==> config.mk <==
export PLATFORM = ihp-sg13g2
export DESIGN_NAME = mem_arbiter
export DESIGN_NICKNAME = d
export VERILOG_FILES = /design/src/rtl/mem_arbiter.sv
export SDC_FILE = /design/constraint.sdc
export NUM_CORES = 1
export LEC_CHECK = 0
export BUFFER_PORTS_ARGS = -buffer_cell sg13g2_buf_1
export CAP_MARGIN = 20
export CORE_ASPECT_RATIO = 1.25
export CORE_MARGIN = 24
export CORE_UTILIZATION = 44
export CTS_CLUSTER_SIZE = 5
export DETAILED_ROUTE_END_ITERATION = 6
export PLACE_DENSITY = 0.79
export REMOVE_ABC_BUFFERS = 1
export SLEW_MARGIN = 15
export SYNTH_ARGS = -nofsm -noshare
export SYNTH_HDL_FRONTEND = slang
export SYNTH_SLANG_ARGS = --single-unit
==> constraint.sdc <==
create_clock -name clock -period 0.9 [get_ports clock]
set_input_delay 0.09 -clock clock [delete_from_list [all_inputs] [get_ports clock]]
set_output_delay 0.09 -clock clock [all_outputs]
set_load 0.02 [all_outputs]
==> src/rtl/mem_arbiter.sv <==
// Two-port round-robin arbiter in front of a shared 32x32 word memory.
// Each granted access runs IDLE -> ACCESS -> CAPTURE -> ACK (one access per
// four cycles). Optional build macro MEM_ARB_CLEAR_EN adds a post-reset CLEAR
// sequence that writes zero to every word while holding busy high.
module mem_arbiter (
   input  logic        clock,
   input  logic        reset,
   input  logic        a_req,
   input  logic        a_we,
   input  logic [4:0]  a_addr,
   input  logic [31:0] a_wdata,
   output logic        a_ack,
   output logic [31:0] a_rdata,
   input  logic        b_req,
   input  logic        b_we,
   input  logic [4:0]  b_addr,
   input  logic [31:0] b_wdata,
   output logic        b_ack,
   output logic [31:0] b_rdata,
   output logic [4:0]  mem_address,
   output logic [31:0] mem_data_in,
   output logic        mem_read_en,
   output logic        mem_write_en,
   input  logic [31:0] mem_data_out,
   output logic        busy
);

   // state   | meaning
   // IDLE    | wait for a request, pick a winner, latch its command
   // ACCESS  | exactly one memory enable high for the latched command
   // CAPTURE | read data valid on mem_data_out, loaded into winner's rdata
   // ACK     | one-cycle ack to the winner, last-grant pointer updated
   // CLEAR   | (MEM_ARB_CLEAR_EN only) zero-fill addresses 0..31, busy high
   typedef enum logic [2:0] {
      IDLE    = 3'd0,
      ACCESS  = 3'd1,
      CAPTURE = 3'd2,
      ACK     = 3'd3
`ifdef MEM_ARB_CLEAR_EN
      ,CLEAR  = 3'd4
`endif
   } state_t;

`ifdef MEM_ARB_CLEAR_EN
   localparam state_t RESET_STATE = CLEAR;
`else
   localparam state_t RESET_STATE = IDLE;
`endif

   state_t state;
   logic   lat_we;
   logic   gnt_b;
   logic   last_b;
   logic   pick_b;

   // B wins when it is the only requester, or both request and A went last.
   assign pick_b = b_req & (~a_req | ~last_b);

`ifdef MEM_ARB_CLEAR_EN
   logic busy_q;
   assign busy = busy_q;
`else
   assign busy = 1'b0;
`endif

   // Arbitration FSM with registered memory and requester outputs.
   always_ff @(posedge clock or negedge reset) begin
      if (!reset) begin
         state        <= RESET_STATE;
         lat_we       <= 1'b0;
         gnt_b        <= 1'b0;
         last_b       <= 1'b1;
         a_ack        <= 1'b0;
         b_ack        <= 1'b0;
         a_rdata      <= '0;
         b_rdata      <= '0;
         mem_address  <= '0;
         mem_data_in  <= '0;
         mem_read_en  <= 1'b0;
         mem_write_en <= 1'b0;
`ifdef MEM_ARB_CLEAR_EN
         busy_q       <= 1'b0;
`endif
      end else begin
         case (state)
            IDLE: begin
               if (a_req || b_req) begin
                  gnt_b        <= pick_b;
                  lat_we       <= pick_b ? b_we : a_we;
                  mem_address  <= pick_b ? b_addr : a_addr;
                  mem_data_in  <= pick_b ? b_wdata : a_wdata;
                  mem_write_en <= pick_b ? b_we : a_we;
                  mem_read_en  <= pick_b ? ~b_we : ~a_we;
                  state        <= ACCESS;
               end
            end
            ACCESS: begin
               mem_write_en <= 1'b0;
               mem_read_en  <= 1'b0;
               state        <= CAPTURE;
            end
            CAPTURE: begin
               if (!lat_we) begin
                  if (gnt_b) b_rdata <= mem_data_out;
                  else       a_rdata <= mem_data_out;
               end
               a_ack <= ~gnt_b;
               b_ack <= gnt_b;
               state <= ACK;
            end
            ACK: begin
               a_ack  <= 1'b0;
               b_ack  <= 1'b0;
               last_b <= gnt_b;
               state  <= IDLE;
            end
`ifdef MEM_ARB_CLEAR_EN
            CLEAR: begin
               busy_q      <= 1'b1;
               mem_data_in <= '0;
               if (!mem_write_en) begin
                  mem_write_en <= 1'b1;
                  mem_address  <= '0;
               end else if (mem_address == 5'd31) begin
                  mem_write_en <= 1'b0;
                  mem_address  <= '0;
                  busy_q       <= 1'b0;
                  state        <= IDLE;
               end else begin
                  mem_address <= mem_address + 5'd1;
               end
            end
`endif
            default: state <= IDLE;
         endcase
      end
   end

endmodule

== Word-level counts from Yosys, hierarchy flattened ==
Index checks and enable logic that the tools add are counted.

* Flip-flop bits (word level): 111
* Output and inout port bits: 106
* Logic and storage cells: 44

* Eq/ne operators: 4
* Multiplexer cells: 12
* Bitwise operators: 8
* Reductions and logical operators: 8

{| class="wikitable"
|+ Operator list
! kind !! count
|-
| 32-bit 2-to-1 mux || 1
|-
| 3-bit one-hot mux with 3 select lines || 1
|-
| 1-bit one-hot mux with 2 select lines || 4
|-
| 3-bit by 2-bit == test with 1-bit output (second input constant) || 2
|-
| 1-bit NOT || 6
|-
| 3-bit AND reduction || 2
|-
| 5-bit 2-to-1 mux || 1
|-
| 1-bit 2-to-1 mux || 4
|-
| 2-bit AND reduction || 2
|-
| 2-bit nonzero test || 2
|-
| 3-bit by 1-bit == test with 1-bit output (second input constant) || 1
|-
| 3-bit zero test || 1
|-
| 3-bit 2-to-1 mux || 1
|-
| 2-bit inequality test (second input constant) || 1
|-
| 1-bit bitwise AND || 1
|-
| 1-bit logical OR || 1
|-
| 1-bit bitwise OR || 1
|}

== Depth between registers and ports, before layout ==
Gate-level depths: netlist of run 1.

* Word-level depth: 6
* Gate-level depth with buffers: 7

== Worst setup path before layout of run 1 ==
No wires, ideal clock.

* Kind: register to register
* From: register state[0]
* To: register a_rdata[10]
* Arrival: 872 ps
* Required time: 778 ps
* Setup slack: -94 ps
* Stages on the path, launching flop included: 5
* Period minus slack after synthesis: 994 ps
* Cells stage by stage: dfrbpq_1 -> nand2b_2 -> nor3_2 -> buf_8 -> mux2_1

* Word-level cells in the longest chain between the ends: 2

{| class="wikitable"
|+ RTL lines
! element !! RTL line !! source
|-
| start: declaration || 50 || <nowiki>state_t state;</nowiki>
|-
| start signal: assignment || 69 || <nowiki>state <= RESET_STATE;</nowiki>
|-
| start signal: assignment || 94 || <nowiki>state <= ACCESS;</nowiki>
|-
| start signal: assignment || 100 || <nowiki>state <= CAPTURE;</nowiki>
|-
| 3-bit by 2-bit == test with 1-bit output || 85 || <nowiki>case (state)</nowiki>
|-
| 3-bit AND reduction (no line) || -- ||
|-
| end signal: assignment || 105 || <nowiki>else a_rdata <= mem_data_out;</nowiki>
|-
| end: declaration || 13 || <nowiki>output logic [31:0] a_rdata,</nowiki>
|}

Every way passes these cells.
A chain may end at the register's enable or synchronous reset.

== Final worst setup path of run 1 ==
* From: register last_b
* To: register mem_write_en

* Word-level cells in the longest chain between the ends: 6

{| class="wikitable"
|+ RTL lines
! element !! RTL line !! source
|-
| start: declaration || 53 || <nowiki>logic last_b;</nowiki>
|-
| start signal: assignment || 114 || <nowiki>last_b <= gnt_b;</nowiki>
|-
| 1-bit NOT || 57 || <nowiki>assign pick_b = b_req & (~a_req | ~last_b);</nowiki>
|-
| 1-bit bitwise OR || 57 ||
|-
| 1-bit bitwise AND || 57 ||
|-
| 1-bit 2-to-1 mux || 92 || <nowiki>mem_write_en <= pick_b ? b_we : a_we;</nowiki>
|-
| 1-bit 2-to-1 mux || 87 || <nowiki>if (a_req || b_req) begin</nowiki>
|-
| 1-bit one-hot mux with 2 select lines || 85 ||
|-
| end signal: assignment || 92 ||
|-
| end: declaration || 23 || <nowiki>output logic mem_write_en,</nowiki>
|}

Every way passes these cells. The select of a mux whose other input is x is not followed.

==> impl_results.md, run 1 <==
- Die height: 203 µm
- Diodes inserted: 0
- Pre-CTS WS: -0.322 ns
- Drt initial violations: 302
- H-Tree Depth: 4
- Crit path kind: reg2reg
- Share of layout cells above drive strength 1: 17.1%
- # Taps: 0
- DRT antenna net count: 0
- Initial antenna violation count: 0
- DR pass1 iterations: 4
- CP peak stage delay: 0.18 ns
- WP data required: 1.06 ns
- Setup crit start: last_b$_DFFE_PN1P_
- Worst EP arrival: 1.14 ns
- Initial Util: 45.2%
- Mapped Cells: 379
- Unrepaired setup endpoints after global routing: true
- Die area: 0.0349 mm²
- Setup Skew: 0.0160 ns
- Via density: 5.85
- FP Rows: 40
- Mapped Avg Cell Area: 22.3 µm²
- WL Metal3: 11.8 mm
- DRC viols: 0
- DR WL Metal4: 1.63 mm
- Worst Hold Class: in2reg
- CP max FO: 5
- IO Pins: 218
- Pins Over Slew Limit: 0
- Endpoints failing hold: 0
- Fin nets: 897
- Placer Congestion: 0.592
- IO Port Bufs: 216
- Simple-gate share of the synthesized area: 4.87%
- Largest family of logic cells by synthesized area: multiplexers
- Fin area: 0.0141 mm²
- RR Startpoint: last_b$_DFFE_PN1P_
- Buffers & Inverters on Critical Path: 2
- Hold_sp: mem_data_out[26]
- Mapped cell area: 0.00846 mm²
- Pleak: 0.470 µW
- Final worst slack: -0.0732 ns
- Via count: 4596
- Final setup TNS: -1.47 ns
- Highest Signal Layer: Metal4
- Crit-path leading delay family: compound AO/OA/AOI/OAI gates
- Sequential fraction of the synthesis area: 63.7%
- CP max stage cell: dfrbpq_1
- Count leader, synth: dfrbpq_1
- Layout Area Growth over Synthesis: 66.6%
- CP endpoint kind: register
- Total wire length: 28.0 mm
- Vias in the first global route: 4722
- Die X: 172 µm
- Detailed Place HPWL: 17.7 mm
- Netlist cell types: 21
- CP dominant cell by count: buf_1
- Post-synth top area share: 63.7%
- Tot GR Track Use: 9.64%
- Post-synthesis mux area share: 14.7%
- Post-synth top cells: dfrbpq_1, mux2_1, nand2_1, a22oi_1, inv_1
- Max-fanout violation count: 1
- Core area: 0.0187 mm²
- Final Critical Period: 0.973 ns
- Placed cell areas: 0.0107 mm²
- Worst-Margin Slew: 0.237 ns
- Maximum clock rate: 1030 MHz
- Clock slew at reported path FFs: 0.03 ns
- Crit-path cells: nand2b_2 > buf_1 > nand2_2 > buf_1 > a22oi_1 > o21ai_1
- Max Cap Violations: 0
- Fill count: 619
- CTS Buf Count: 17
- Compound-Gate Fraction of Synth Area: 9.62%
- Clock sink total: 110
- Clk root buf: buf_8
- Top FF cell, synth: dfrbpq_1
- CTS Buffer Depth: 2
- XOR/XNOR Fraction of Synth Area: 0.172%
- Largest net degree at the start of global routing: 17
- Power per cell area: 1650 mW/mm²
- Final Setup Violations: 76
- Outcome: finished, violations left
- Worst rel slew slack: 90.5%
- Ranking of synthesized cells by area: dfrbpq_1, mux2_1, a22oi_1
- GRT Residual Overflow: 0
- TritonCTS clock tree: built
- Synth area leader: dfrbpq_1
- First-pass GRT wire length: 37.3 mm
- Ys Warns: 1
- Drt wl/cell: 35.6 µm
- Clock Latency Late Sink: 0.30 ns
- VDD IR max: 21.7 mV
- Final critical-path share of the clock period: 108%
- Crit start category: register
- Flops & latches, synth: 110
- Failing checks: fanout limit, setup timing
- Post-route Metal2 wirelength: 14.5 mm
final timing paths:
path / to / slack [ns] / depth (start not counted)
max: mem_write_en$_DFFE_PN0P_ / -0.07 / 6
min: b_rdata[26]$_DFFE_PN0P_ / 0.01 / 2
max reg2reg: mem_write_en$_DFFE_PN0P_ / -0.07 / 6
min reg2reg: mem_data_in[14]$_DFFE_PN0P_ / 0.30 / 2
max in group asynchronous: a_rdata[19]$_DFFE_PN0P_ / 0.42 / 4
min in group asynchronous: a_rdata[18]$_DFFE_PN0P_ / 0.16 / 1
routing by layer:
| layer | up-vias | track usage, % |
|---|---|---|
| Metal1 | 2201 | - |
| Metal2 | 2196 | 23.6 |
| Metal3 | 199 | 14.9 |
| Metal4 | 0 | 0.928 |
| Metal5 | - | 0 |
power by group:
group / switching (µW) / total, µW / internal, µW
sequential: 938 / 10900 / 9930
combinational: 4180 / 8250 / 4070
clock: 1390 / 4060 / 2670
cell families (layout without fill, tap and decap cells):
group,count (synthesis),count (layout)
DFF,110,110
AOI/OAI and AO/OA,82,82
muxes,68,68
buffers and inverters,65,471
and+or+nand+nor,52,52
other,1,1
xor gates and xnor gates,1,1
placed cells by master, fill, tap and decap left out, types with 7 or more instances in the layout:
cell type	count
buf_2	19
a22oi_1	39
mux2_1	64
inv_1	41
buf_16	33
nand2_2	7
nand2_1	33
dlygate4sd3_1	96
dfrbpq_1	108
buf_8	29
a21oi_2	31
buf_1	250
layout make-up:
class	count	area, µm²	share of cell area (%)
Sequential cell	110	5390	38.3
Inverter	39	212	1.51
Clock inverter	2	10.9	0.0773
Tie cell	1	7.26	0.0515
Timing Repair Buffer	413	5030	35.7
Multi-Input combinational cell	203	2690	19.1
Clock buffer	17	749	5.32
what timing repair did:
action | in CTS | in global routing
pin swaps | 8 | 49
endpoints found under the setup margin | 89 | 104
endpoints found under the hold margin | 73 | 17
resized for setup | 33 | 76
hold buffers | 83 | 13
setup buffers | 17 | 5
sequential cells by signal, indices dropped and copies added (netlist names):
signal and flops:
mem_address 5, b_ack 1, mem_data_in 32, mem_write_en 1, last_b 1, gnt_b 1, a_ack 1, lat_we 1
b_rdata 32, mem_read_en 1, state 2, a_rdata 32
through the flow:
step	power, µW	util [%]	hold slack (ns)	cells
floorplan	14400	-	0.187	353
global placement	17100	57.3	0.255	647
detailed placement	17400	57.4	0.258	650
CTS	22100	70.6	0.00113	768
global route	24100	75.2	0.00209	785
finish	23200	75.2	0.0130	785
No activity file was read; power rests on OpenSTA's default activity.
==> inputs of run 2 (changes only) <==
--- a/config.mk
+++ b/config.mk
@@ -9,10 +9,10 @@
 export CAP_MARGIN = 20
 export CORE_ASPECT_RATIO = 1.25
 export CORE_MARGIN = 24
-export CORE_UTILIZATION = 44
+export CORE_UTILIZATION = 49
 export CTS_CLUSTER_SIZE = 5
 export DETAILED_ROUTE_END_ITERATION = 6
-export PLACE_DENSITY = 0.79
+export PLACE_DENSITY = 0.83
 export REMOVE_ABC_BUFFERS = 1
 export SLEW_MARGIN = 15
 export SYNTH_ARGS = -nofsm -noshare
==> constraint.sdc (replaced) <==
create_clock -name clock -period 0.93 [get_ports clock]
set_input_delay 0.093 -clock clock [delete_from_list [all_inputs] [get_ports clock]]
set_output_delay 0.093 -clock clock [all_outputs]
set_load 0.02 [all_outputs]
==> impl_results.md, run 2 (synthesis gave the netlist of run 1 again) <==
- Outcome: finished, violations left
- Failing checks: fanout limit, setup timing
- IO Port Bufs: 216 (unchanged)
- Clock slew at reported path FFs: 0.03 ns (about the same)
- Commonest cells after routing, fill and taps aside: buf_1, dfrbpq_1, dlygate4sd3_1
- Via density: 6.55 (+12%)
- DR pass1 iterations: 5 (+1)
- Max Cap Violations: 0 (unchanged)
- IO Pins: 218 (unchanged)
- Gate power share: 36.2% (+0.6 points)
- Final cell count without fillers: 764 (-2.7%)
- TritonCTS clock tree: built
- Die height: 195 µm (-4.0%)
- Crit start category: register
- DRT antenna net count: 0 (unchanged)
- Initial Util: 50.3% (+5.1 points)
- Commonest non-fill, non-tap cell in the layout: buf_1
- Share of layout cells above drive strength 1: 13.6% (-3.5 points)
- Final worst slack: -0.103 ns (-0.0293 ns)
- Worst EP arrival: 1.17 ns (+0.03 ns)
- Unrepaired setup endpoints after global routing: true
- H-Tree Depth: 4 (unchanged)
- Final critical-path share of the clock period: 111% (+2.9 points)
- CTS Buf Count: 17 (unchanged)
- Placed cell count: 644 (-0.92%)
- Total wire length: 31.0 mm (+11%)
- Clock Latency Late Sink: 0.30 ns (about the same)
- CP max FO: 6 (+1)
- VDD IR max: 17.7 mV (-18%)
- Max-fanout violation count: 1 (unchanged)
- Final Critical Period: 1.03 ns (+0.0593 ns)
- Maximum clock rate: 968 MHz (-5.7%)
- Diodes inserted: 0 (unchanged)
- Detailed Place HPWL: 18.2 mm (+2.9%)
- Pleak: 0.372 µW (-21%)
- First-pass GRT wire length: 40.7 mm (+9.2%)
- Clock sink total: 110 (unchanged)
- Clk root buf: buf_8
- Die area: 0.0323 mm² (-7.6%)
- Endpoints failing hold: 0 (unchanged)
- Vias in the first global route: 4995 (+5.8%)
- DRC viols: 0 (unchanged)
- WP data required: 1.07 ns (about the same)
- FP Rows: 38 (-5.0%)
- Layout Area Growth over Synthesis: 61.4%
- Pins Over Slew Limit: 0 (unchanged)
- Crit path kind: reg2reg
- GRT Residual Overflow: 0 (unchanged)
- Biggest regs: a_rdata x32, b_rdata x32, mem_data_in x32
- Drt initial violations: 577 (+91%)
- Die X: 166 µm (-3.8%)
- Worst Hold Class: in2reg
- Via count: 5005 (+8.9%)
- Tot GR Track Use: 11.6% (+2.0 points)
- Seq pwr share: 46.5% (-0.4 points)
- Drt wl/cell: 40.6 µm (+14%)
- Worst rel slew slack: 90.3% (-0.19 points)
- Internal power: 16100 µW (-3.4%)
- Fin nets: 876 (-2.3%)
- Switching pwr: 6640 µW (+2.1%)
- Final Core Density: 81.1% (+5.9 points)
- Placer Congestion: 0.616 (+4.1%)
- Initial antenna violation count: 0 (unchanged)
- Setup Skew: 0.00554 ns (-0.0105 ns)
- Core area: 0.0168 mm² (-10%)
- CP endpoint kind: register
- CTS Buffer Depth: 2 (unchanged)
- Power per cell area: 1670 mW/mm² (+1.3%)
- # Taps: 0 (unchanged)
- Worst-Margin Slew: 0.242 ns (+0.00470 ns)
- Largest net degree at the start of global routing: 17 (unchanged)
- Sw Ratio: 29.2% (+1.1 points)
- Final Setup Violations: 57 (-25%)
- Clock power frac: 17.3% (-0.2 points)
==> run 2: changes by cell type in the layout (fill, tap and decap cells not counted), sizes merged <==
cell | previous run | this run
dlygate4sd3 | 96 | 84
buf | 334 | 325
==> run 2: per-stage QoR <==
| stage | worst slack [ns] | hold slack, ns | area [µm²] | TNS [ns] | power, µW |
|---|---|---|---|---|---|
| 6_report | -0.103 | 0.00721 | 13700 | -1.88 | 22700 |
| 5_1_grt | -0.144 | -0.00507 | 13700 | -5.15 | 23400 |
| 4_1_cts | 0.00597 | 0.000166 | 12900 | 0 | 21200 |
| 3_5_place_dp | -0.0760 | 0.261 | 10800 | -0.795 | 17100 |
| 3_3_place_gp | -0.00409 | 0.259 | 10800 | -0.00877 | 16800 |
| 2_1_floorplan | -1.41 | 0.190 | 8090 | -96.24 | 13900 |
==> run 2: path summary, 6_finish.rpt <==
| kind | from | to | slack (ns) | depth (start not counted) |
|---|---|---|---|---|
| hold / removal | mem_data_out[0] | b_rdata[0]$_DFFE_PN0P_ | 0.007 | 2 |
| setup / recovery | last_b$_DFFE_PN1P_ | mem_data_in[7]$_DFFE_PN0P_ | -0.10 | 6 |
| min in group asynchronous | reset | mem_data_in[21]$_DFFE_PN0P_ | 0.16 | 1 |
| max in group asynchronous | reset | a_rdata[9]$_DFFE_PN0P_ | 0.37 | 3 |
| hold reg to reg | last_b$_DFFE_PN1P_ | last_b$_DFFE_PN1P_ | 0.30 | 2 |
| setup reg to reg | last_b$_DFFE_PN1P_ | mem_data_in[7]$_DFFE_PN0P_ | -0.10 | 6 |
==> run 2: cell type report <==
type                            instances  area (µm²)
Sequential cell                       110        5390
Multi-Input combinational cell        203        2580
Fill cell                             487        3170
Inverter                               39         212
Timing Repair Buffer                  392        4700
Clock inverter                          2        10.9
Tie cell                                1        7.26
Clock buffer                           17         749
==> run 2: worst max-delay path, cell delays in order (launching register included) <==
cell,delay [ns]
dfrbpq_1,0.18
nand2b_2,0.10
and2_2,0.15
buf_2,0.11
buf_4,0.12
a21oi_1,0.08
a22oi_1,0.13
==> run 2: power by group through the flow <==
| stage | Sequential, µW | Combinational [µW] | Clock [µW] |
|---|---|---|---|
| CTS | 10400 | 6860 | 3930 |
| global route | 10700 | 8590 | 4130 |
| detailed placement | 10400 | 6630 | 0 |
| global placement | 10300 | 6410 | 0 |
| finish | 10600 | 8230 | 3940 |
| floorplan | 11500 | 2390 | 0 |
==> run 2: repair_timing <==
| item | CTS | global route |
|---|---|---|
| hold endpoints to repair | 72 | 7 |
| setup endpoints to repair | 30 | 82 |
| setup buffers | 3 | 14 |
| gates resized for setup | 6 | 55 |
| hold buffers | 80 | 4 |
| pin swaps | 1 | 17 |
==> run 2: routing by layer <==
layer | wire length, µm | track usage [%]
Metal5 | 136 | 0
Metal4 | 2970 | 1.20
Metal3 | 14400 | 19.3
Metal2 | 13600 | 26.7
==> inputs of run 3 (changes only) <==
--- a/config.mk
+++ b/config.mk
@@ -8,12 +8,13 @@
 export BUFFER_PORTS_ARGS = -buffer_cell sg13g2_buf_1
 export CAP_MARGIN = 20
 export CORE_ASPECT_RATIO = 1.25
-export CORE_MARGIN = 24
 export CORE_UTILIZATION = 49
 export CTS_CLUSTER_SIZE = 5
 export DETAILED_ROUTE_END_ITERATION = 6
+export HOLD_SLACK_MARGIN = 0.15
 export PLACE_DENSITY = 0.83
 export REMOVE_ABC_BUFFERS = 1
+export SETUP_SLACK_MARGIN = 0.2
 export SLEW_MARGIN = 15
 export SYNTH_ARGS = -nofsm -noshare
 export SYNTH_HDL_FRONTEND = slang
==> impl_results.md, run 3 (synthesis gave the netlist of run 1 again) <==
- Power per cell area: 1680 mW/mm² (+1.1%)
- Crit path kind: reg2reg
- Clock slew at reported path FFs: 0.03 ns (about the same)
- Final Critical Period: 1.03 ns (+0.000775 ns)
- Worst Hold Class: in2async
- Pins Over Slew Limit: 0 (unchanged)
- IO Pins: 218 (unchanged)
- Total wire length: 35.4 mm (+14%)
- Busiest grt layer: Metal2
- Final worst slack: -0.103 ns (-0.000775 ns)
- Endpoints failing hold: 0 (unchanged)
- IO Port Bufs: 216 (unchanged)
- Post-route Metal2 wirelength: 16.6 mm (+22%)
- Placer Congestion: 0.644 (+4.4%)
- Area of the multi-input gates: 0.00271 mm² (+4.9%)
- Failing checks: fanout limit, setup timing
- DR pass1 iterations: 5 (unchanged)
- Pleak: 0.323 µW (-13%)
- Setup Skew: 0.0102 ns (+0.00463 ns)
- WL Metal3: 15.1 mm (+5.2%)
- Max-fanout violation count: 1 (unchanged)
- Crit. path cell count: 7 (+1)
- Placed cell areas: 0.0105 mm² (-2.9%)
- GRT Residual Overflow: 0 (unchanged)
- R2R depth: 7 (+1)
- Pwr Total: 26400 µW (+16%)
- DR WL Metal4: 3.55 mm (+20%)
- CP endpoint kind: register
- Clock sink total: 110 (unchanged)
- Fill count: 266 (-45%)
- Layout Area Growth over Synthesis: 85.0%
- Drt wl/cell: 44.6 µm (+9.7%)
- Worst rel slew slack: 89.0% (-1.3 points)
- CP peak stage delay: 0.20 ns (+0.02 ns)
- Fin area: 0.0156 mm² (+15%)
- Tot GR Track Use: 14.0% (+2.3 points)
- GR Util Metal2: 34.7% (+8.0 points)
- CP max FO: 7 (+1)
- Share of layout cells above drive strength 1: 35.3% (+22 points)
- CTS Buf Count: 17 (unchanged)
- Final Setup Violations: 62 (+8.8%)
- Die X: 153 µm (-7.9%)
- Detailed Place HPWL: 16.6 mm (-8.7%)
- CTS Buffer Depth: 2 (unchanged)
- First-pass GRT wire length: 42.7 mm (+4.7%)
- Crit-path cells: nor2_2 > o21ai_1 > buf_8 > buf_16 > buf_16 > a21oi_2 > a22oi_1
- Biggest regs: a_rdata x32, b_rdata x32, mem_data_in x32
- TritonCTS clock tree: built
- Worst hold slack: 0.215 ns (+0.208 ns)
- Worst-Margin Slew: 0.275 ns (+0.0326 ns)
- Core area: 0.0168 mm² (unchanged)
- GRT Metal3 Usage: 21.4% (+2.1 points)
- VDD IR max: 14.9 mV (-16%)
- Initial Util: 50.3% (unchanged)
- Final Core Density: 93.0% (+12 points)
- Commonest cells after routing, fill and taps aside: buf_1, dlygate4sd3_1, buf_8
- Crit-path leading delay family: buffers and inverters
- Worst EP arrival: 1.17 ns (about the same)
- Largest net degree at the start of global routing: 17 (unchanged)
- Die area: 0.0277 mm² (-14%)
- DRT antenna net count: 0 (unchanged)
- Clk root buf: buf_8
- Clock Latency Late Sink: 0.30 ns (about the same)
- Unrepaired setup endpoints after global routing: true
- FP Rows: 38 (unchanged)
- WP data required: 1.07 ns (about the same)
- Maximum clock rate: 968 MHz (about the same)
- Via density: 6.78 (+3.5%)
- Buffers & Inverters on Critical Path: 3 (+1)
- Outcome: finished, violations left
- Drt initial violations: 596 (+3.3%)
- Fin nets: 906 (+3.4%)
- Initial antenna violation count: 0 (unchanged)
- Final critical-path share of the clock period: 111% (about the same)
- CP dominant cell by count: buf_16
- Metal4 GRT Util: 1.55% (+0.35 points)
- Vias in the first global route: 5209 (+4.3%)
- Diodes inserted: 0 (unchanged)
- H-Tree Depth: 4 (unchanged)
- Register Area: 0.00548 mm² (+1.5%)
- Max Cap Violations: 0 (unchanged)
- Via count: 5381 (+7.5%)
- Die height: 182 µm (-6.7%)
- Crit start category: register
- # Taps: 0 (unchanged)
- Commonest non-fill, non-tap cell in the layout: buf_1
- DRC viols: 0 (unchanged)
- CP max stage cell: dfrbpq_2
-- run 3: cell type report --
cell class                      count  area share, %
Timing Repair Buffer              422           41.4
Clock buffer                       17           4.79
Multi-Input combinational cell    203           17.3
Inverter                           39           1.36
Clock inverter                      2         0.0696
Sequential cell                   110           35.0
Tie cell                            1         0.0464
-- run 3: repair_timing --
item                                    CTS  global route
resized for setup                        84           262
setup buffers                            15             8
endpoints found under the hold margin   105             0
hold buffers                            110             0
endpoints found under the setup margin  120           202
pin swaps                                11            34
-- run 3: final timing paths --
kind | to | startpoint | slack, ns
min reg2reg | b_rdata[17]$_DFFE_PN0P_ | b_rdata[17]$_DFFE_PN0P_ | 0.32
min | last_b$_DFFE_PN1P_ | reset | 0.22
max reg2reg | mem_data_in[8]$_DFFE_PN0P_ | state[1]$_DFFE_PN0P_ | -0.10
min in group clock | lat_we$_DFFE_PN0P_ | b_req | 0.30
max | mem_data_in[8]$_DFFE_PN0P_ | state[1]$_DFFE_PN0P_ | -0.10
max in group asynchronous | a_rdata[2]$_DFFE_PN0P_ | reset | 0.36
-- run 3: power breakdown --
part	switching, µW	total, µW	internal [µW]
Sequential	1410	11200	9800
Clock	1390	3970	2580
Combinational	4720	11200	6450
-- run 3: through the flow --
stage	setup slack, ns	cells	setup TNS [ns]
after floorplan	-1.41	353	-96.24
after global placement	-0.0135	641	-0.0288
after detailed placement	-0.134	642	-1.94
after CTS	-0.00622	786	-0.0166
after global routing	-0.176	794	-5.16
final	-0.103	794	-1.76
-- run 3: routing by layer --
layer	share of wire [%]	vias up
Metal1	-	2219
Metal3	43	447
Metal2	47	2696
Metal4	10	19
Metal5	0.39	-
